File: config.mk
export PLATFORM = asap7
export DESIGN_NAME = mystic_div_ctrl
export DESIGN_NICKNAME = d
export VERILOG_FILES = /design/src/rtl/mystic_div_pkg.sv /design/src/rtl/mystic_div_prep.sv /design/src/rtl/mystic_div_ctrl.sv
export SDC_FILE = /design/constraint.sdc
export NUM_CORES = 1
export LEC_CHECK = 0
export ABC_AREA = 1
export BUFFER_PORTS_ARGS = -buffer_cell BUFx2_ASAP7_75t_R
export CAP_MARGIN = 20
export CELL_PAD_IN_SITES_DETAIL_PLACEMENT = 0
export CELL_PAD_IN_SITES_GLOBAL_PLACEMENT = 1
export CORE_MARGIN = 0.5
export CORE_UTILIZATION = 38
export CORNER = BC
export DETAILED_ROUTE_END_ITERATION = 7
export GPL_TIMING_DRIVEN = 0
export PLACE_DENSITY = 0.79
export SLEW_MARGIN = 15
export SYNTH_ARGS = -nofsm -noshare
export SYNTH_HDL_FRONTEND = slang
export SYNTH_SLANG_ARGS = --single-unit
File: constraint.sdc
# times in ps, capacitances in fF
create_clock -name clk_i -period 230 [get_ports clk_i]
set_clock_uncertainty 15 [all_clocks]
set_input_delay 0 -clock clk_i [delete_from_list [all_inputs] [get_ports clk_i]]
set_output_delay 0 -clock clk_i [all_outputs]
set_load 1 [all_outputs]
File: src/rtl/mystic_div_pkg.sv
// Shared state encoding, funct3 codes and default widths for the divide sequencer.
package mystic_div_pkg;

  localparam int XLEN_DEFAULT  = 64;
  localparam int TAG_W_DEFAULT = 5;

  localparam logic [2:0] F3_DIV  = 3'b100;
  localparam logic [2:0] F3_DIVU = 3'b101;
  localparam logic [2:0] F3_REM  = 3'b110;
  localparam logic [2:0] F3_REMU = 3'b111;

  typedef enum logic [4:0] {
    S_IDLE  = 5'b00001,
    S_ISSUE = 5'b00010,
    S_WAIT  = 5'b00100,
    S_DRAIN = 5'b01000,
    S_RESP  = 5'b10000
  } state_e;

endpackage

File: src/rtl/mystic_div_prep.sv
// Operand extension and RISC-V divide special-case detection (divide-by-zero,
// signed overflow) with the architecturally defined quotient/remainder.
module mystic_div_prep
  import mystic_div_pkg::*;
#(
  parameter int XLEN = XLEN_DEFAULT
) (
  input  logic            unsigned_op,
  input  logic            word,
  input  logic [XLEN-1:0] rs1,
  input  logic [XLEN-1:0] rs2,
  output logic            signed_op,
  output logic [XLEN-1:0] upper,
  output logic [XLEN-1:0] lower,
  output logic            div_zero,
  output logic            overflow,
  output logic [XLEN-1:0] special_quot,
  output logic [XLEN-1:0] special_rem
);

  logic [XLEN-1:0] min_val;

  always_comb begin
    signed_op = ~unsigned_op;
    if (word) begin
      upper   = signed_op ? {{(XLEN-32){rs1[31]}}, rs1[31:0]} : {{(XLEN-32){1'b0}}, rs1[31:0]};
      lower   = signed_op ? {{(XLEN-32){rs2[31]}}, rs2[31:0]} : {{(XLEN-32){1'b0}}, rs2[31:0]};
      // Most negative 32-bit value as it appears after sign extension
      min_val = {{(XLEN-32){1'b1}}, 1'b1, 31'b0};
    end else begin
      upper   = rs1;
      lower   = rs2;
      min_val = {1'b1, {(XLEN-1){1'b0}}};
    end
    div_zero     = (lower == '0);
    overflow     = signed_op && (upper == min_val) && (lower == '1);
    special_quot = div_zero ? '1 : upper;
    special_rem  = div_zero ? upper : '0;
  end

endmodule

File: src/rtl/mystic_div_ctrl.sv
// Sequencer between M-extension issue and the iterative divider.
// Define MYSTIC_DIV_REUSE_EN to reuse the last divider result for matching operands.
module mystic_div_ctrl
  import mystic_div_pkg::*;
#(
  parameter int XLEN  = XLEN_DEFAULT,
  parameter int TAG_W = TAG_W_DEFAULT
) (
  input  logic             clk_i,
  input  logic             rst_i,
  input  logic             req_valid_i,
  output logic             req_ready_o,
  input  logic [2:0]       req_funct3_i,
  input  logic             req_word_i,
  input  logic [XLEN-1:0]  req_rs1_i,
  input  logic [XLEN-1:0]  req_rs2_i,
  input  logic [TAG_W-1:0] req_tag_i,
  input  logic             flush_i,
  output logic             resp_valid_o,
  input  logic             resp_ready_i,
  output logic [XLEN-1:0]  resp_data_o,
  output logic [TAG_W-1:0] resp_tag_o,
  output logic             resp_err_o,
  output logic             div_enable_o,
  output logic             div_upper_signed_o,
  output logic             div_lower_signed_o,
  output logic [XLEN-1:0]  div_upper_o,
  output logic [XLEN-1:0]  div_lower_o,
  input  logic [XLEN-1:0]  div_result_i,
  input  logic [XLEN-1:0]  div_rem_i,
  input  logic             div_ready_i,
  input  logic             div_exception_i
);

  state_e state_reg, state_next;

  logic [TAG_W-1:0] tag_reg;
  logic             sel_rem_reg, word_reg, signed_reg, err_reg;
  logic [XLEN-1:0]  upper_reg, lower_reg, quot_reg, rem_reg;

  logic            prep_signed, prep_zero, prep_ovf, prep_special;
  logic [XLEN-1:0] prep_upper, prep_lower, prep_quot, prep_rem;
  logic            accept, reuse_hit, div_done, f3_unused;
  logic [XLEN-1:0] sel_data;

  // funct3[2] is always set for the divide group, so it carries no information
  assign f3_unused = req_funct3_i[2];

  mystic_div_prep #(.XLEN(XLEN)) u_prep (
    .unsigned_op  (req_funct3_i[0]),
    .word         (req_word_i),
    .rs1          (req_rs1_i),
    .rs2          (req_rs2_i),
    .signed_op    (prep_signed),
    .upper        (prep_upper),
    .lower        (prep_lower),
    .div_zero     (prep_zero),
    .overflow     (prep_ovf),
    .special_quot (prep_quot),
    .special_rem  (prep_rem)
  );

  assign prep_special = prep_zero | prep_ovf;
  assign req_ready_o  = (state_reg == S_IDLE) && !rst_i;
  assign accept       = req_valid_i && req_ready_o;
  // A flush coinciding with the ready pulse discards the result
  assign div_done     = (state_reg == S_WAIT) && div_ready_i && !flush_i;

  always_ff @(posedge clk_i) begin
    if (rst_i) state_reg <= S_IDLE;
    else       state_reg <= state_next;
  end

  always_comb begin
    state_next   = state_reg;
    div_enable_o = 1'b0;
    resp_valid_o = 1'b0;
    unique case (state_reg)
      S_IDLE: begin
        if (accept) state_next = (prep_special || reuse_hit) ? S_RESP : S_ISSUE;
      end
      S_ISSUE: begin
        div_enable_o = 1'b1;
        state_next   = flush_i ? S_DRAIN : S_WAIT;
      end
      S_WAIT: begin
        if (flush_i)          state_next = div_ready_i ? S_IDLE : S_DRAIN;
        else if (div_ready_i) state_next = S_RESP;
      end
      S_DRAIN: begin
        if (div_ready_i) state_next = S_IDLE;
      end
      S_RESP: begin
        resp_valid_o = 1'b1;
        if (flush_i || resp_ready_i) state_next = S_IDLE;
      end
      default: state_next = S_IDLE;
    endcase
  end

`ifdef MYSTIC_DIV_REUSE_EN
  logic            cache_valid_reg, cache_signed_reg;
  logic [XLEN-1:0] cache_upper_reg, cache_lower_reg, cache_quot_reg, cache_rem_reg;

  assign reuse_hit = cache_valid_reg && (cache_signed_reg == prep_signed) &&
                     (cache_upper_reg == prep_upper) && (cache_lower_reg == prep_lower);

  always_ff @(posedge clk_i) begin
    if (rst_i) begin
      cache_valid_reg  <= 1'b0;
      cache_signed_reg <= 1'b0;
      cache_upper_reg  <= '0;
      cache_lower_reg  <= '0;
      cache_quot_reg   <= '0;
      cache_rem_reg    <= '0;
    end else if (div_done) begin
      cache_valid_reg  <= !div_exception_i;
      cache_signed_reg <= signed_reg;
      cache_upper_reg  <= upper_reg;
      cache_lower_reg  <= lower_reg;
      cache_quot_reg   <= div_result_i;
      cache_rem_reg    <= div_rem_i;
    end else if ((state_reg == S_WAIT || state_reg == S_DRAIN) && div_ready_i) begin
      cache_valid_reg <= 1'b0;
    end
  end
`else
  assign reuse_hit = 1'b0;
`endif

  always_ff @(posedge clk_i) begin
    if (rst_i) begin
      tag_reg     <= '0;
      sel_rem_reg <= 1'b0;
      word_reg    <= 1'b0;
      signed_reg  <= 1'b0;
      err_reg     <= 1'b0;
      upper_reg   <= '0;
      lower_reg   <= '0;
      quot_reg    <= '0;
      rem_reg     <= '0;
    end else begin
      if (accept) begin
        tag_reg     <= req_tag_i;
        sel_rem_reg <= req_funct3_i[1];
        word_reg    <= req_word_i;
        signed_reg  <= prep_signed;
        err_reg     <= 1'b0;
        upper_reg   <= prep_upper;
        lower_reg   <= prep_lower;
        if (prep_special) begin
          quot_reg <= prep_quot;
          rem_reg  <= prep_rem;
        end
`ifdef MYSTIC_DIV_REUSE_EN
        else if (reuse_hit) begin
          quot_reg <= cache_quot_reg;
          rem_reg  <= cache_rem_reg;
        end
`endif
      end
      if (div_done) begin
        quot_reg <= div_result_i;
        rem_reg  <= div_rem_i;
        err_reg  <= div_exception_i;
      end
    end
  end

  assign div_upper_o        = upper_reg;
  assign div_lower_o        = lower_reg;
  assign div_upper_signed_o = signed_reg;
  assign div_lower_signed_o = signed_reg;

  // W results are always sign-extended from bit 31, including DIVUW/REMUW
  assign sel_data    = sel_rem_reg ? rem_reg : quot_reg;
  assign resp_data_o = word_reg ? {{(XLEN-32){sel_data[31]}}, sel_data[31:0]} : sel_data;
  assign resp_tag_o  = tag_reg;
  assign resp_err_o  = err_reg;

endmodule

File: asap7_excerpts/config.mk
# Excerpt of asap7/config.mk
# The design's config.mk overrides what is set with ?=.
export DONT_USE_CELLS          = *x1p*_ASAP7* *xp*_ASAP7*
export DONT_USE_CELLS          += SDF* ICG*
export IO_PLACER_H             ?= M4
export IO_PLACER_V             ?= M5
export PLACE_DENSITY ?= 0.60
export MIN_ROUTING_LAYER       ?= M2
export MIN_CLK_ROUTING_LAYER   ?= M4
export MAX_ROUTING_LAYER       ?= M7
File: asap7_excerpts/tech.lef
# Excerpt of asap7/lef/asap7_tech_1x_201209.lef
LAYER M2
  TYPE ROUTING ;
  DIRECTION HORIZONTAL ;
  WIDTH 0.018 ;
  PITCH 0.045 0.036 ;
END M2
LAYER M3
  TYPE ROUTING ;
  DIRECTION VERTICAL ;
  PITCH 0.036 ;
  WIDTH 0.018 ;
END M3
LAYER M4
  TYPE ROUTING ;
  DIRECTION HORIZONTAL ;
  PITCH 0.048 ;
  WIDTH 0.024 ;
END M4
LAYER M5
  TYPE ROUTING ;
  DIRECTION VERTICAL ;
  PITCH 0.048 ;
  WIDTH 0.024 ;
END M5
LAYER M6
  TYPE ROUTING ;
  DIRECTION HORIZONTAL ;
  PITCH 0.064 ;
  WIDTH 0.032 ;
END M6
LAYER M7
  TYPE ROUTING ;
  DIRECTION VERTICAL ;
  PITCH 0.064 ;
  WIDTH 0.032 ;
  TYPE ROUTING ;
  DIRECTION VERTICAL ;
END M7
# Excerpt of asap7/lef/asap7sc7p5t_28_R_1x_220121a.lef
SITE asap7sc7p5t
  CLASS CORE ;
  SIZE 0.054 BY 0.270 ;
END asap7sc7p5t
File: asap7_excerpts/setRC.tcl
# Excerpt of asap7/setRC.tcl
# kohm/um and fF/um, for estimates until the routed wires are extracted.
set_layer_rc -layer M2 -resistance 4.62311E-02 -capacitance 1.84542E-01
set_layer_rc -layer M3 -resistance 3.63251E-02 -capacitance 1.53955E-01
set_layer_rc -layer M4 -resistance 2.03083E-02 -capacitance 1.89434E-01
set_layer_rc -layer M5 -resistance 1.93005E-02 -capacitance 1.71593E-01
set_layer_rc -layer M6 -resistance 1.18619E-02 -capacitance 1.76146E-01
set_layer_rc -layer M7 -resistance 1.25311E-02 -capacitance 1.47030E-01
set_wire_rc -signal -resistance 3.23151E-02 -capacitance 1.73323E-01
set_wire_rc -clock -resistance 5.13971E-02 -capacitance 1.44549E-01
File: asap7_excerpts/cells.lib
/* Parts of the Liberty data used for synthesis and timing (excerpt, values as in the source).
   Cells: for some kinds of gate, the type with the most total area after synthesis of run 1. It
   also covers part of the worst setup path after synthesis of run 1. Some of that path's arcs have
   their delay table, with only the index points near the path's slews and loads. Units and nominal
   conditions, the same in each file, are given once. Other cells, attributes and tables are
   omitted. */
/* asap7/lib/NLDM/asap7sc7p5t_AO_RVT_FF_nldm_211120.lib.gz */
library (asap7sc7p5t_AO_RVT_FF_nldm_211120) {
  delay_model : table_lookup;
  capacitive_load_unit (1,ff);
  leakage_power_unit : "1pW";
  time_unit : "1ps";
  voltage_unit : "1V";
  nom_temperature : 0;
  nom_voltage : 0.77;
  operating_conditions (PVT_0P77V_0C) {
    process : 1;
    temperature : 0;
    voltage : 0.77;
  }
  cell (AO21x1_ASAP7_75t_R) {
    area : 0.08748;
    leakage_power () {
      value : 82.0151;
    }
    pin (Y) {
      direction : output;
      function : "(A1 * A2) + (B)";
      max_capacitance : 46.08;
    }
    pin (A1) {
      direction : input;
      capacitance : 0.620008;
      rise_capacitance : 0.620008;
      fall_capacitance : 0.611597;
    }
    pin (A2) {
      direction : input;
      capacitance : 0.634173;
      rise_capacitance : 0.634173;
      fall_capacitance : 0.634001;
    }
    pin (B) {
      direction : input;
      capacitance : 0.634463;
      rise_capacitance : 0.626818;
      fall_capacitance : 0.634463;
    }
  }
}
/* asap7/lib/NLDM/asap7sc7p5t_INVBUF_RVT_FF_nldm_220122.lib.gz */
library (asap7sc7p5t_INVBUF_RVT_FF_nldm_211120) {
  lu_table_template (delay_template_7x7_x1) {
    variable_1 : input_net_transition;
    variable_2 : total_output_net_capacitance;
  }
  cell (BUFx2_ASAP7_75t_R) {
    area : 0.0729;
    pin (Y) {
      direction : output;
      function : "A";
      max_capacitance : 92.16;
      timing () {
        related_pin : "A";
        timing_sense : positive_unate;
        timing_type : combinational;
        cell_fall (delay_template_7x7_x1) {
          index_1 ("10, 20, 40");
          index_2 ("5.76, 11.52");
          values ( \
            "21.0313, 27.9712", \
            "24.1683, 31.066", \
            "29.1814, 36.1697" \
          );
        }
      }
    }
    pin (A) {
      direction : input;
      capacitance : 0.577042;
      rise_capacitance : 0.577042;
      fall_capacitance : 0.576706;
    }
  }
  cell (INVx1_ASAP7_75t_R) {
    area : 0.04374;
    pin (Y) {
      direction : output;
      function : "!A";
      max_capacitance : 46.08;
      timing () {
        related_pin : "A";
        timing_sense : negative_unate;
        timing_type : combinational;
        cell_rise (delay_template_7x7_x1) {
          index_1 ("10, 20, 40, 80");
          index_2 ("1.44, 2.88");
          values ( \
            "8.77241, 12.5882", \
            "11.5546, 16.0743", \
            "15.3862, 21.4407", \
            "20.7902, 28.861" \
          );
        }
      }
    }
    pin (A) {
      direction : input;
      capacitance : 0.683716;
      rise_capacitance : 0.683678;
      fall_capacitance : 0.683716;
    }
  }
}
/* asap7/lib/NLDM/asap7sc7p5t_OA_RVT_FF_nldm_211120.lib.gz */
library (asap7sc7p5t_OA_RVT_FF_nldm_211120) {
  lu_table_template (delay_template_7x7_x1) {
    variable_1 : input_net_transition;
    variable_2 : total_output_net_capacitance;
  }
  cell (OAI21x1_ASAP7_75t_R) {
    area : 0.11664;
    leakage_power () {
      value : 91.5746;
    }
    pin (Y) {
      direction : output;
      function : "(!A1 * !A2) + (!B)";
      max_capacitance : 46.08;
      timing () {
        related_pin : "A1";
        timing_sense : negative_unate;
        timing_type : combinational;
        cell_rise (delay_template_7x7_x1) {
          index_1 ("10, 20");
          index_2 ("0.72, 1.44, 2.88");
          values ( \
            "9.12952, 11.0154, 14.7337", \
            "11.6419, 13.9745, 17.9575" \
          );
        }
      }
    }
    pin (A1) {
      direction : input;
      capacitance : 1.23921;
      rise_capacitance : 1.23921;
      fall_capacitance : 1.22492;
    }
    pin (A2) {
      direction : input;
      capacitance : 1.07892;
      rise_capacitance : 1.07761;
      fall_capacitance : 1.07892;
    }
    pin (B) {
      direction : input;
      capacitance : 1.37889;
      rise_capacitance : 1.37827;
      fall_capacitance : 1.37889;
    }
  }
}
/* asap7/lib/NLDM/asap7sc7p5t_SIMPLE_RVT_FF_nldm_211120.lib.gz */
library (asap7sc7p5t_SIMPLE_RVT_FF_nldm_250407) {
  lu_table_template (delay_template_7x7) {
    variable_1 : input_net_transition;
    variable_2 : total_output_net_capacitance;
  }
  cell (AND5x1_ASAP7_75t_R) {
    area : 0.11664;
    pin (Y) {
      direction : output;
      function : "(A * B * C * D * E)";
      max_capacitance : 368.64;
      timing () {
        related_pin : "B";
        timing_sense : positive_unate;
        timing_type : combinational;
        cell_rise (delay_template_7x7) {
          index_1 ("10, 20");
          index_2 ("5.76, 11.52, 23.04");
          values ( \
            "41.4794, 57.4004, 87.861", \
            "43.4719, 59.4063, 89.8932" \
          );
        }
      }
    }
    pin (A) {
      direction : input;
      capacitance : 0.565781;
      rise_capacitance : 0.563914;
      fall_capacitance : 0.565781;
    }
    pin (B) {
      direction : input;
      capacitance : 0.521039;
      rise_capacitance : 0.521039;
      fall_capacitance : 0.510908;
    }
    pin (C) {
      direction : input;
      capacitance : 0.519626;
      rise_capacitance : 0.519626;
      fall_capacitance : 0.508592;
    }
    pin (D) {
      direction : input;
      capacitance : 0.519304;
      rise_capacitance : 0.519304;
      fall_capacitance : 0.507665;
    }
    pin (E) {
      direction : input;
      capacitance : 0.560405;
      rise_capacitance : 0.560405;
      fall_capacitance : 0.547897;
    }
  }
  cell (NAND2x1_ASAP7_75t_R) {
    area : 0.08748;
    cell_leakage_power : 73.0228;
    leakage_power () {
      value : 73.0228;
    }
    pin (Y) {
      direction : output;
      function : "(!A) + (!B)";
      max_capacitance : 46.08;
      timing () {
        related_pin : "B";
        timing_sense : negative_unate;
        timing_type : combinational;
        cell_fall (delay_template_7x7) {
          index_1 ("20, 40");
          index_2 ("1.44, 2.88");
          values ( \
            "9.95867, 13.8238", \
            "12.2779, 17.3905" \
          );
        }
      }
    }
    pin (A) {
      direction : input;
      capacitance : 1.07898;
      rise_capacitance : 1.07898;
      fall_capacitance : 1.04531;
    }
    pin (B) {
      direction : input;
      capacitance : 1.08055;
      rise_capacitance : 1.07894;
      fall_capacitance : 1.08055;
    }
  }
  cell (NOR2x1_ASAP7_75t_R) {
    area : 0.08748;
    cell_leakage_power : 45.8729;
    leakage_power () {
      value : 45.8729;
    }
    pin (Y) {
      direction : output;
      function : "(!A * !B)";
      max_capacitance : 46.08;
      timing () {
        related_pin : "B";
        timing_sense : negative_unate;
        timing_type : combinational;
        cell_rise (delay_template_7x7) {
          index_1 ("10, 20");
          index_2 ("1.44, 2.88, 5.76");
          values ( \
            "9.4301, 13.2457, 20.7021", \
            "11.9025, 16.3684, 23.8618" \
          );
        }
      }
    }
    pin (A) {
      direction : input;
      capacitance : 1.08944;
      rise_capacitance : 1.05275;
      fall_capacitance : 1.08944;
    }
    pin (B) {
      direction : input;
      capacitance : 1.10419;
      rise_capacitance : 1.10419;
      fall_capacitance : 1.10223;
    }
  }
}
/* asap7/lib/NLDM/asap7sc7p5t_SEQ_RVT_FF_nldm_220123.lib */
library (asap7sc7p5t_SEQ_RVT_FF_nldm_220123) {
  lu_table_template (delay_template_7x7) {
    variable_1 : input_net_transition;
    variable_2 : total_output_net_capacitance;
  }
  cell (DFFHQNx1_ASAP7_75t_R) {
    area : 0.2916;
    leakage_power () {
      value : 150.698;
    }
    pin (QN) {
      direction : output;
      function : "IQN";
      max_capacitance : 46.08;
      timing () {
        related_pin : "CLK";
        timing_sense : non_unate;
        timing_type : rising_edge;
        cell_fall (delay_template_7x7) {
          index_1 ("5, 10");
          index_2 ("1.44, 2.88, 5.76");
          values ( \
            "35.789, 41.5655, 50.4255", \
            "37.3171, 43.095, 51.954" \
          );
        }
      }
    }
    pin (CLK) {
      direction : input;
      capacitance : 0.52201;
      rise_capacitance : 0.517449;
      fall_capacitance : 0.52201;
    }
    pin (D) {
      direction : input;
      capacitance : 0.62135;
      rise_capacitance : 0.62135;
      fall_capacitance : 0.619256;
    }
    ff (IQN,IQNN) {
      clocked_on : "CLK";
      next_state : "!D";
    }
  }
}
== Use of the excerpt's cells after synthesis of run 1 ==
{| class="wikitable"
|+ Instances and area
! cell type !! count !! area (sq um)
|-
| DFFHQNx1 || 270 || 78.732
|-
| NOR2x1 || 420 || 36.742
|-
| AO21x1 || 246 || 21.520
|-
| OAI21x1 || 168 || 19.596
|-
| NAND2x1 || 202 || 17.671
|-
| INVx1 || 305 || 13.341
|-
| BUFx2 || 113 || 8.238
|-
| AND5x1 || 4 || 0.467
|-
| types not in the excerpt (26) || 499 || 52.473
|-
| total || 2,227 || 248.779
|}

== Worst setup path after synthesis of run 1, arc by arc ==
OpenSTA, ideal clock, no wires.

* Path type: register to register
* Launch clock arrival: 0.0 ps

{| class="wikitable"
|+ Arcs
! cell type !! pins !! transitions !! slew at the input (ps) !! load capacitance (fF) !! cell delay (ps)
|-
| DFFHQNx1 || CLK -> QN || rise -> fall || 0.0 || 2.21 || 37.3
|-
| INVx1 || A -> Y || fall -> rise || 21.3 || 2.27 || 14.5
|-
| AND5x1 || B -> Y || rise -> rise || 18.5 || 3.27 || 36.3
|-
| NAND2x1 || B -> Y || rise -> fall || 27.0 || 1.71 || 11.6
|-
| NOR2x1 || B -> Y || fall -> rise || 15.2 || 4.23 || 18.4
|-
| INVx1 || A -> Y || rise -> fall || 28.7 || 1.73 || 12.4
|-
| BUFx2 || A -> Y || fall -> fall || 15.1 || 6.86 || 24.0
|-
| NAND2x1 || A -> Y || fall -> rise || 20.0 || 4.62 || 23.4
|-
| BUFx2 || A -> Y || rise -> rise || 33.9 || 10.78 || 32.9
|-
| OAI21x1 || A2 -> Y || rise -> fall || 35.0 || 1.22 || 11.2
|-
| OAI21x1 || A1 -> Y || fall -> rise || 14.1 || 2.23 || 14.3
|-
| NOR2x2 || B -> Y || rise -> fall || 19.9 || 0.62 || 7.4
|}

* Arrival time: 243.6 ps
* Required time: 206.6 ps
* Slack: -37.1 ps

==> results.md, run 1 <==
* Post-synth top area share at 0.3165
* Number of max-cap violations at 0
* Yosys warning count at 1
* Ant. Diodes at 0
* Hold Path Cell Cnt at 9
* Data arrival at the endpoint of the critical path at 304 ps
* Detailed placement HPWL at 6259 um
* Inserted Clock Buffers at 17
* Count of boundary I/O pins at 475
* Most frequent CP cell: AND2x4
* Starting Density at 0.3838
* Area of the multi-input gates at 145.0 um2
* Sequential cell area fraction in the yosys report at 0.3165
* Max-slew violation count at 0
* Total global routing overflow at 0
* Highest Clock Rate at 3788 MHz
* Maximum number of pins on one net before global-route repair at 24
* Routed vias at 28970
* Total clock sinks at 270
* Setup ws final at -34.00 ps
* Final non-filler cell total at 4317
* DP Area at 292.9 um2
* Final design area excluding fillers at 408.8 um2
* Worst R2R Path Depth at 10
* Standard cell with the maximum stage delay on the critical path: DFFHQNx1
* CP Launch Type: register
* Start-to-end type of the worst setup path: register to register
* Buffers added on ports at 470
* PD cells at 15920 nW/um2
* Clock tree from TritonCTS: done
* Clk Latency, worst-skew pair at 67 ps
* Area of the core region at 648.3 um2
* Cell accounting for the most synthesized area: DFFHQNx1
* Final weighted congestion of routability-driven global placement at 0.6013
* Mean Syn Cell Area at 0.1117 um2
* Series of cell instances along the critical path: INVx1 > AND5x2 > AND2x4 > NAND2x2 > INVx4 > AOI21x1 > BUFx6f > BUFx12f > AND2x4 > NOR2x2
* Share of the cycle needed by the critical path after routing at 1.148
* Slew HR at 0.7408
* Routed Wire Length at 10580 um
* Maximum vdd ir drop at 6.858 mV
* Routed vias/inst at 6.712
* Height of the chip at 26.59 um
* Setup repair after global routing missed its margin: yes
* Synthesis-to-layout area growth at 64.34%
* Die X at 26.59 um
* Worst EP required at 270 ps
* CP delay by family, top: simple AND/OR/NAND/NOR gates
* Worst path bufs/invs at 4
* Maximum fanout along the worst path at 8
* Length of the first detailed-routing pass in iterations at 4
* Hold_ws at -0.02016 ps
* Routed wire per std cell at 2.451 um
* Via count of the first global-routing pass at 22910
* CTS Root Buffer Type: BUFx8
* Worst Hold Class: primary input to register
* Longest individual stage delay on the worst path at 42 ps
* DRT antenna net count at 0
* Distinct cells, synth at 34
* Total global-route track usage at 0.1422
* Number of placed instances, taps included at 2933
* Count of H-tree levels built during CTS at 1
* Nature of the critical path endpoint: register
* Site Rows at 94
* Number of flip-flops and latches in the synthesized netlist at 270
* Static leakage at 285.9 nW
* # nets final at 4343
* Share of layout cells above drive strength 1 at 0.5714
* DRC errors left at 0
* Number of cells on the critical path at 10
* Endpoints failing setup at 261
* Final setup TNS at -3508 ps
* Post-synthesis instance area at 248.8 um2
* Fillcell total at 3027
* Violated checks: negative hold slack, negative setup slack
* Status: finished with violations
* Max Buffers Root-to-Sink at 3
* Pin slew with the least headroom to its limit at 82.93 ps
* Time the worst path needs with I/O delays and setup at 264.0 ps
* Floorplan die area at 706.8 um2
* Clock transition at the registers of the reported paths at 15 ps
* Number of standard cells after synthesis at 2227
* Synth Net Count at 2499
* Final count of hold timing violations at 1
* Synth area leaders: DFFHQNx1, NOR2x1, AO21x1
* Drt initial violations at 363
* Sequential Area at 78.78 um2
* Wire length of the first global-routing pass at 12520 um
## cells in the mapped netlist
cell / n
AND3x1: 75
BUFx3: 10
OR5x1: 1
OR4x1: 2
BUFx12f: 1
OAI22x1: 2
INVx3: 1
OR3x1: 23
XOR2x2: 1
NOR2x2: 21
AND2x2: 136
INVx1: 305
BUFx2: 113
OR2x2: 1
NOR3x1: 4
AOI22x1: 15
AND5x1: 4
BUFx6f: 24
NAND2x2: 1
NAND2x1: 202
AOI211x1: 3
AO32x1: 1
DFFHQNx1: 270
BUFx4f: 1
OA21x2: 98
OAI21x1: 168
AND2x4: 10
AOI21x1: 23
AO22x1: 8
NOR2x1: 420
OA211x2: 25
BUFx5: 9
NAND3x1: 3
AO21x1: 246
## repair_timing
| action | CTS | global route |
|---|---|---|
| setup endpoints to repair | 317 | 325 |
| pin swaps | 19 | 19 |
| hold endpoints to repair | 270 | 246 |
| setup buffers | 20 | 10 |
| hold buffers | 601 | 696 |
| cloned | 19 | 13 |
| resized for setup | 177 | 96 |
## metrics by stage
stage	util	power (mW)	worst slack, ps	hold WS, ps
floorplan	-	3.632	-11.54	-19.74
global placement	0.4518	4.215	-64.88	0.1871
detailed placement	0.4518	4.225	-64.02	0.6460
CTS	0.5436	6.053	-23.35	-57.45
global route	0.6307	6.629	-35.30	0.08076
finish	0.6307	6.508	-34.00	-0.02016
## routing by layer
metal	GRT usage	routed length, um	up-vias
M1	-	-	10680
M2	0.3230	3402	15050
M3	0.2989	5304	2601
M4	0.03785	1220	621
M5	0.02901	634	14
M6	0	3	8
M7	0	14	-
## path summary, 6_finish.rpt
path                           start            endpoint  slack (ps)
setup / recovery        state_reg[0]          rem_reg[7]         -34
hold / removal         div_rem_i[57]         rem_reg[57]       -0.02
setup reg to reg        state_reg[0]          rem_reg[7]         -34
hold reg to reg   div_lower_signed_o  div_lower_signed_o          24
## report_power, final
part,total (mW),internal (mW),switching [mW]
Sequential,2.28,2.19,0.0922
Combinational,2.74,1.45,1.29
Clock,1.49,0.779,0.708
Total,6.51,4.41,2.10
## area by class of cell
cell class | instances | area share
sequential | 270 | 0.1927
multi-input combinational | 1494 | 0.3546
tap | 236 | 0.01683
clock inverter | 6 | 0.001213
timing repair buffer | 1826 | 0.3335
buffer | 156 | 0.05282
inverter | 306 | 0.03302
clock buffer | 23 | 0.01533
## layout by cell type, fill, tap and decap left out, types with 75 or more instances in the layout
master	count
OA21x2	98
NAND2x1	196
AND3x1	75
BUFx3	87
DFFHQNx1	267
AO21x1	246
BUFx2	1774
INVx1	302
OAI21x1	168
AND2x2	123
NOR2x1	409
## worst register-to-register path: stages, from the launching register on
cell and delay (ps):
DFFHQNx1 42, INVx1 14, AND5x2 32, AND2x4 17
NAND2x2 13, INVx4 11, AOI21x1 23, BUFx6f 26
BUFx12f 32, AND2x4 17, NOR2x2 8
## cells by family after synthesis
| logic type | Yosys count | share of synthesized area |
|---|---|---|
| xor gates and xnor gates | 1 | 0.0006447 |
| AOI/OAI and AO/OA | 589 | 0.2447 |
| and+or+nand+nor | 903 | 0.3278 |
| buffers and inverters | 464 | 0.1104 |
| DFF | 270 | 0.3165 |
Power figures use the tool's default switching activity.
==> inputs of run 2 (changes only) <==
Settings changed: CORE_MARGIN 0.5 to default, SLEW_MARGIN 15 to 20.
==> run 2 against run 1 <==
Against the previous run: the run still ends with negative hold slack, negative setup slack unresolved; cell count is 0.56% higher; worst hold slack worse by 7.3 ps; design area is 3.5% higher; power is 1.6% higher; critical path depth stayed put; sequential cell count stayed put; combinational power is 6% higher; non-clock buffer count is 25 higher; routed wire length is 4.4% higher; core utilization is 2.2 points higher.
==> results.md, run 2 (synthesis results as in run 1) <==
* Maximum number of pins on one net before global-route repair at 24 (unchanged)
* Count of boundary I/O pins at 475 (unchanged)
* DP Area at 292.9 um2 (unchanged)
* Time the worst path needs with I/O delays and setup at 259.6 ps (was 264.0 ps)
* Routed vias at 28960 (was 28970)
* Number of max-cap violations at 0 (unchanged)
* Routed wire per std cell at 2.544 um (was 2.451 um)
* Height of the chip at 27.59 um (was 26.59 um)
* Static leakage at 311.5 nW (was 285.9 nW)
* Worst R2R Path Depth at 10 (unchanged)
* Length of the first detailed-routing pass in iterations at 6 (was 4)
* Final setup TNS at -3938 ps (was -3508 ps)
* Setup repair after global routing missed its margin: yes (unchanged)
* Worst reg2reg path startpoint: state_reg[3] (was state_reg[0])
* Max-slew violation count at 0 (unchanged)
* Endpoints failing setup at 300 (was 261)
* Pin slew with the least headroom to its limit at 84.82 ps (was 82.93 ps)
* DRC errors left at 0 (unchanged)
* Leading cell type in the layout, fill and taps excluded: BUFx2 (unchanged)
* PD cells at 15630 nW/um2 (was 15920 nW/um2)
* Overall power after layout at 6.611 mW (was 6.508 mW)
* Reported net switching power at 2.138 mW (was 2.095 mW)
* Starting Density at 0.3838 (unchanged)
* Final non-filler cell total at 4341 (was 4317)
* Area of the multi-input gates at 150.7 um2 (was 145.0 um2)
* Switching Share at 0.3235 (was 0.3220)
* Ant. Diodes at 0 (unchanged)
* Combinational power share at 0.438 (was 0.421)
* Most frequent cells in the layout: BUFx2, NOR2x1, INVx1 (unchanged)
* Post-placement setup slack at -63.42 ps (was -64.02 ps)
* Final count of hold timing violations at 37 (was 1)
* Data arrival at the endpoint of the critical path at 299 ps (was 304 ps)
* Maximum fanout along the worst path at 10 (was 8)
* Floorplan die area at 761.0 um2 (was 706.8 um2)
* Series of cell instances along the critical path: BUFx3 > AND5x2 > AND2x4 > NAND2x2 > BUFx6f > BUFx6f > OAI21x1 > BUFx2 > NOR2x1 > NOR2x1 (was INVx1 > AND5x2 > AND2x4 > NAND2x2 > INVx4 > AOI21x1 > BUFx6f > BUFx12f > AND2x4 > NOR2x2)
* Area of the core region at 648.3 um2 (unchanged)
* Wire length of the first global-routing pass at 13060 um (was 12520 um)
* Internal power at 4.472 mW (was 4.412 mW)
* R2r endpoint: quot_reg[10] (was rem_reg[7])
* Hold Path Cell Cnt at 6 (was 9)
* Routed vias/inst at 6.671 (was 6.712)
* Sequential Area at 78.78 um2 (unchanged)
* Detailed placement HPWL at 6513 um (was 6259 um)
* Routed M3 length at 5604 um (was 5304 um)
* Total global-route track usage at 0.1375 (was 0.1422)
* Worst EP required at 270 ps (about the same)
* Synthesis-to-layout area growth at 70.03% (was 64.34%)
* DRT antenna net count at 0 (unchanged)
* Number of placed instances, taps included at 2933 (unchanged)
* Total global routing overflow at 0 (unchanged)
* Count of H-tree levels built during CTS at 1 (unchanged)
* Setup ws final at -29.59 ps (was -34.00 ps)
* Site Rows at 94 (unchanged)
* Clk Latency, worst-skew pair at 66 ps (was 67 ps)
* Clock transition at the registers of the reported paths at 14 ps (was 15 ps)
* # nets final at 4368 (was 4343)
* Total clock sinks at 270 (unchanged)
* Max Buffers Root-to-Sink at 3 (unchanged)
* Routed Wire Length at 11050 um (was 10580 um)
* Share of the cycle needed by the critical path after routing at 1.129 (was 1.148)
* Status: finished with violations (unchanged)
* Maximum vdd ir drop at 8.405 mV (was 6.858 mV)
* Violated checks: negative hold slack, negative setup slack (unchanged)
* Nature of the critical path endpoint: register (unchanged)
* Buffers added on ports at 470 (unchanged)
* Hold_ws at -7.316 ps (was -0.02016 ps)
* Start-to-end type of the worst setup path: register to register (unchanged)
* Worst Hold Class: primary input to register (unchanged)
* Inserted Clock Buffers at 17 (unchanged)
* Final weighted congestion of routability-driven global placement at 0.5956 (was 0.6013)
* Drt initial violations at 402 (was 363)
* Length of routed M4 wiring at 1317 um (was 1220 um)
* Final design area excluding fillers at 423.0 um2 (was 408.8 um2)
* M2 Wirelength at 3457 um (was 3402 um)
* WHS Endpoint: div_lower_o[20] (was rem_reg[57])
* Standard cell with the maximum stage delay on the critical path: DFFHQNx2 (was DFFHQNx1)
* Die X at 27.59 um (was 26.59 um)
* Slew HR at 0.7349 (was 0.7408)
* Share of layout cells above drive strength 1 at 0.5890 (was 0.5714)
* Fraction of power consumed by sequential logic at 0.346 (was 0.350)
* Via count of the first global-routing pass at 23260 (was 22910)
* CP Launch Type: register (unchanged)
* Fillcell total at 2906 (was 3027)
* Min-Delay Startpoint: req_valid_i (was div_rem_i[57])
* CTS Root Buffer Type: BUFx8 (unchanged)
* Clock power share at 0.216 (was 0.228)
* Clock tree from TritonCTS: done (unchanged)
* Highest Clock Rate at 3852 MHz (was 3788 MHz)
* Final core occ at 0.6525 (was 0.6307)
* Internal reg-to-reg setup slack at -30 ps (was -34 ps)
* Longest individual stage delay on the worst path at 48 ps (was 42 ps)
==> run 2: changes by cell type in the layout (fill, tap and decap cells not counted), sizes merged <==
cell,before,now
CKINVDC,0,1
BUF,2005,2030
INV,312,310
==> run 2: worst max-delay path by stage <==
stage,cells past startpoint,endpoint,startpoint,slack (ps)
after floorplan,14,rem_reg[6],req_word_i,-12
after global placement,10,quot_reg[60],state_reg[3],-61
after detailed placement,10,quot_reg[49],state_reg[3],-63
after CTS,11,quot_reg[39],state_reg[3],-24
after global routing,11,quot_reg[27],state_reg[2],-34
final,10,quot_reg[10],state_reg[3],-30
==> run 2: power by group through the flow <==
| stage | registers (mW) | logic, mW | clock network, mW |
|---|---|---|---|
| 2_1_floorplan | 2.32 | 1.31 | 0 |
| 3_3_place_gp | 2.33 | 1.89 | 0 |
| 3_5_place_dp | 2.34 | 1.90 | 0 |
| 4_1_cts | 2.28 | 2.41 | 1.42 |
| 5_1_grt | 2.29 | 2.98 | 1.47 |
| 6_report | 2.28 | 2.90 | 1.43 |
==> run 2: cell type report <==
cell class | instances | share of cell area
multi-input cells | 1494 | 0.3562
repair buffers | 1859 | 0.3426
flip-flops and latches | 270 | 0.1862
plain buffers | 148 | 0.05125
inverters | 306 | 0.03192
well taps | 236 | 0.01627
clock buffers | 23 | 0.01403
clock inverters | 5 | 0.001517
==> run 2: repair_timing <==
| action | CTS | global route |
|---|---|---|
| setup buffers | 31 | 25 |
| gates cloned | 27 | 19 |
| pin swaps | 54 | 33 |
| hold buffers | 604 | 688 |
| gates resized for setup | 280 | 226 |
| endpoints found under the setup margin | 318 | 318 |
| endpoints found under the hold margin | 270 | 256 |
==> run 2: routing by layer <==
layer | track usage | share of wire | vias up
M7 | 0 | 0.0012 | -
M1 | - | - | 10730
M4 | 0.04327 | 0.12 | 572
M3 | 0.2905 | 0.51 | 2596
M5 | 0.03543 | 0.059 | 8
M2 | 0.2983 | 0.31 | 15050
M6 | 0 | 0.000091 | 6
==> run 2: critical path: cells and delay by family, from the launching register on <==
kind	cells	cell delay [ps]
AO/OA/AOI/OAI	1	15
buffers and inverters	4	81
flip-flops	1	48
AND/OR/NAND/NOR	5	79
==> inputs of run 3 (changes only) <==
--- a/constraint.sdc
+++ b/constraint.sdc
@@ -5,2 +5,2 @@
 set_output_delay 0 -clock clk_i [all_outputs]
-set_load 1 [all_outputs]
+set_load 5 [all_outputs]
==> run 3 against run 2 <==
Against the previous run: the run still ends with negative hold slack, negative setup slack unresolved; sequential cell count is the same; core utilization increased by 0.54 points; cell count increased by 0.41%; via count rose by 1.4%; sequential share of layout area down 0.15 points; register-to-register slack is essentially flat; critical path type unchanged.
==> results.md, run 3 (synthesis results as in run 1) <==
* Clock tree from TritonCTS: done (unchanged)
* Max-slew violation count at 0 (unchanged)
* Routed vias/inst at 6.733 (was 6.671)
* Worst Hold Class: primary input to register (unchanged)
* M3 capacity usage during global routing at 0.2909 (was 0.2905)
* PD cells at 16720 nW/um2 (was 15630 nW/um2)
* Share of the cycle needed by the critical path after routing at 1.127 (was 1.129)
* Overall power after layout at 7.129 mW (was 6.611 mW)
* Count of boundary I/O pins at 475 (unchanged)
* Area of the core region at 648.3 um2 (unchanged)
* Hold Path Cell Cnt at 9 (was 6)
* Status: finished with violations (unchanged)
* Max Buffers Root-to-Sink at 3 (unchanged)
* Total global-route track usage at 0.1387 (was 0.1375)
* Final count of hold timing violations at 2 (was 37)
* Routed wire per std cell at 2.543 um (was 2.544 um)
* Highest Clock Rate at 3857 MHz (was 3852 MHz)
* Static leakage at 316.6 nW (was 311.5 nW)
* Total global routing overflow at 0 (unchanged)
* Post-placement setup slack at -57.01 ps (was -63.42 ps)
* Slew HR at 0.7494 (was 0.7349)
* Clock transition at the registers of the reported paths at 18 ps (was 14 ps)
* Clock power share at 0.206 (was 0.216)
* Worst R2R Path Depth at 10 (unchanged)
* Fraction of power consumed by sequential logic at 0.320 (was 0.346)
* Detailed placement HPWL at 6542 um (was 6513 um)
* Routed vias at 29350 (was 28960)
* Most frequent cells in the layout: BUFx2, NOR2x1, INVx1 (unchanged)
* # nets final at 4385 (was 4368)
* Setup ws final at -29.26 ps (was -29.59 ps)
* Pin slew with the least headroom to its limit at 80.20 ps (was 84.82 ps)
* Data arrival at the endpoint of the critical path at 307 ps (was 299 ps)
* Buffers added on ports at 470 (unchanged)
* Switching Share at 0.3498 (was 0.3235)
* M2 routing resource usage after global routing at 0.3047 (was 0.2983)
* Fillcell total at 2862 (was 2906)
* Endpoints failing setup at 289 (was 300)
* Site Rows at 94 (unchanged)
* Violated checks: negative hold slack, negative setup slack (unchanged)
* Floorplan die area at 761.0 um2 (unchanged)
* Maximum fanout along the worst path at 11 (was 10)
* Final weighted congestion of routability-driven global placement at 0.5938 (was 0.5956)
* Total clock sinks at 270 (unchanged)
* CTS Root Buffer Type: BUFx8 (unchanged)
* Reported net switching power at 2.494 mW (was 2.138 mW)
* Share of layout cells above drive strength 1 at 0.5877 (was 0.5890)
* Ant. Diodes at 0 (unchanged)
* Leading cell type in the layout, fill and taps excluded: BUFx2 (unchanged)
* Setup repair after global routing missed its margin: yes (unchanged)
* Wire length of the first global-routing pass at 13210 um (was 13060 um)
* Maximum vdd ir drop at 6.760 mV (was 8.405 mV)
* Starting Density at 0.3838 (unchanged)
* Die X at 27.59 um (unchanged)
* Length of the first detailed-routing pass in iterations at 4 (was 6)
* Standard cell with the maximum stage delay on the critical path: DFFHQNx2 (unchanged)
* Combinational power share at 0.473 (was 0.438)
* Grt M4 use at 0.04312 (was 0.04327)
* Time the worst path needs with I/O delays and setup at 259.3 ps (was 259.6 ps)
* Series of cell instances along the critical path: AND5x2 > NAND2x2 > NOR2x2 > BUFx6f > BUFx12f > BUFx6f > AND2x2 > AO21x1 > OAI21x1 > NOR2x2 (was BUFx3 > AND5x2 > AND2x4 > NAND2x2 > BUFx6f > BUFx6f > OAI21x1 > BUFx2 > NOR2x1 > NOR2x1)
* Nature of the critical path endpoint: register (unchanged)
* Inserted Clock Buffers at 17 (unchanged)
* Most crowded layer after global routing: M2 (unchanged)
* Maximum number of pins on one net before global-route repair at 24 (unchanged)
* Synthesis-to-layout area growth at 71.42% (was 70.03%)
* Routed Wire Length at 11080 um (was 11050 um)
* Longest individual stage delay on the worst path at 52 ps (was 48 ps)
* DRC errors left at 0 (unchanged)
* Internal reg-to-reg setup slack at -29 ps (was -30 ps)
* Number of max-cap violations at 0 (unchanged)
* Drt initial violations at 442 (was 402)
* Internal power at 4.635 mW (was 4.472 mW)
* Clk Latency, worst-skew pair at 66 ps (about the same)
* Hold_ws at -2.536 ps (was -7.316 ps)
* Height of the chip at 27.59 um (unchanged)
* Worst EP required at 277 ps (was 270 ps)
* Count of H-tree levels built during CTS at 1 (unchanged)
* Start-to-end type of the worst setup path: register to register (unchanged)
* CP Launch Type: register (unchanged)
* Via count of the first global-routing pass at 23440 (was 23260)
* DRT antenna net count at 0 (unchanged)
-- run 3: cell count changes in the layout (fill, tap and decap cells not counted), sizes merged --
cell	change
BUF	+20
INV	-2
-- run 3: final cells by class --
cell class	instances	area [um2]	area share
buffer	155	24.26	0.05689
clock buffer	26	6.284	0.01474
clock inverter	3	0.5540	0.001299
inverter	306	13.50	0.03166
multi-input combinational	1494	148.4	0.3479
sequential	270	78.78	0.1847
tap	236	6.882	0.01614
timing repair buffer	1869	147.8	0.3467
-- run 3: routing by layer --
layer / part of all wire / wire length [um]
M2: 0.32 / 3551
M3: 0.50 / 5535
M4: 0.12 / 1323
M5: 0.061 / 672
M6: 0.000090 / 1
M7: 0 / 0
-- run 3: worst max-delay path: cells and delay by family (launching register included) --
| family | cells | cell delay, ps |
|---|---|---|
| and+or+nand+nor | 5 | 89 |
| buffers and inverters | 3 | 53 |
| DFF | 1 | 52 |
| AOI/OAI and AO/OA | 2 | 34 |
-- run 3: power groups by stage --
stage | Clock (mW) | Combinational, mW | Sequential (mW)
2_1_floorplan | 0 | 1.64 | 2.33
4_1_cts | 1.46 | 2.69 | 2.28
3_3_place_gp | 0 | 2.22 | 2.34
3_5_place_dp | 0 | 2.23 | 2.34
5_1_grt | 1.51 | 3.45 | 2.29
6_report | 1.47 | 3.37 | 2.28
-- run 3: metrics by stage --
stage	std cells	setup TNS [ps]	instance area, um2	util	hold slack [ps]
after CTS	3610	-3077	358.9	0.5537	-57.40
after global routing	4359	-6818	426.5	0.6579	-2.634
final	4359	-4559	426.5	0.6579	-2.536
after global placement	2933	-8980	293.7	0.4531	0.3841
after detailed placement	2933	-9435	293.7	0.4531	0.2381
after floorplan	2227	-1260	252.6	-	-19.74
-- run 3: timing repair --
item | in CTS | in global routing
pin swaps | 33 | 104
setup buffers | 21 | 45
gates resized for setup | 276 | 224
endpoints found under the hold margin | 270 | 251
hold buffers | 602 | 684
endpoints found under the setup margin | 302 | 322
gates cloned | 25 | 26
-- run 3: final timing paths --
check                                   startpoint                  to
worst max-delay path                  state_reg[3]          rem_reg[9]
worst max register to register        state_reg[3]          rem_reg[9]
worst min-delay path              div_result_i[31]        quot_reg[31]
worst min register to register  div_lower_signed_o  div_lower_signed_o
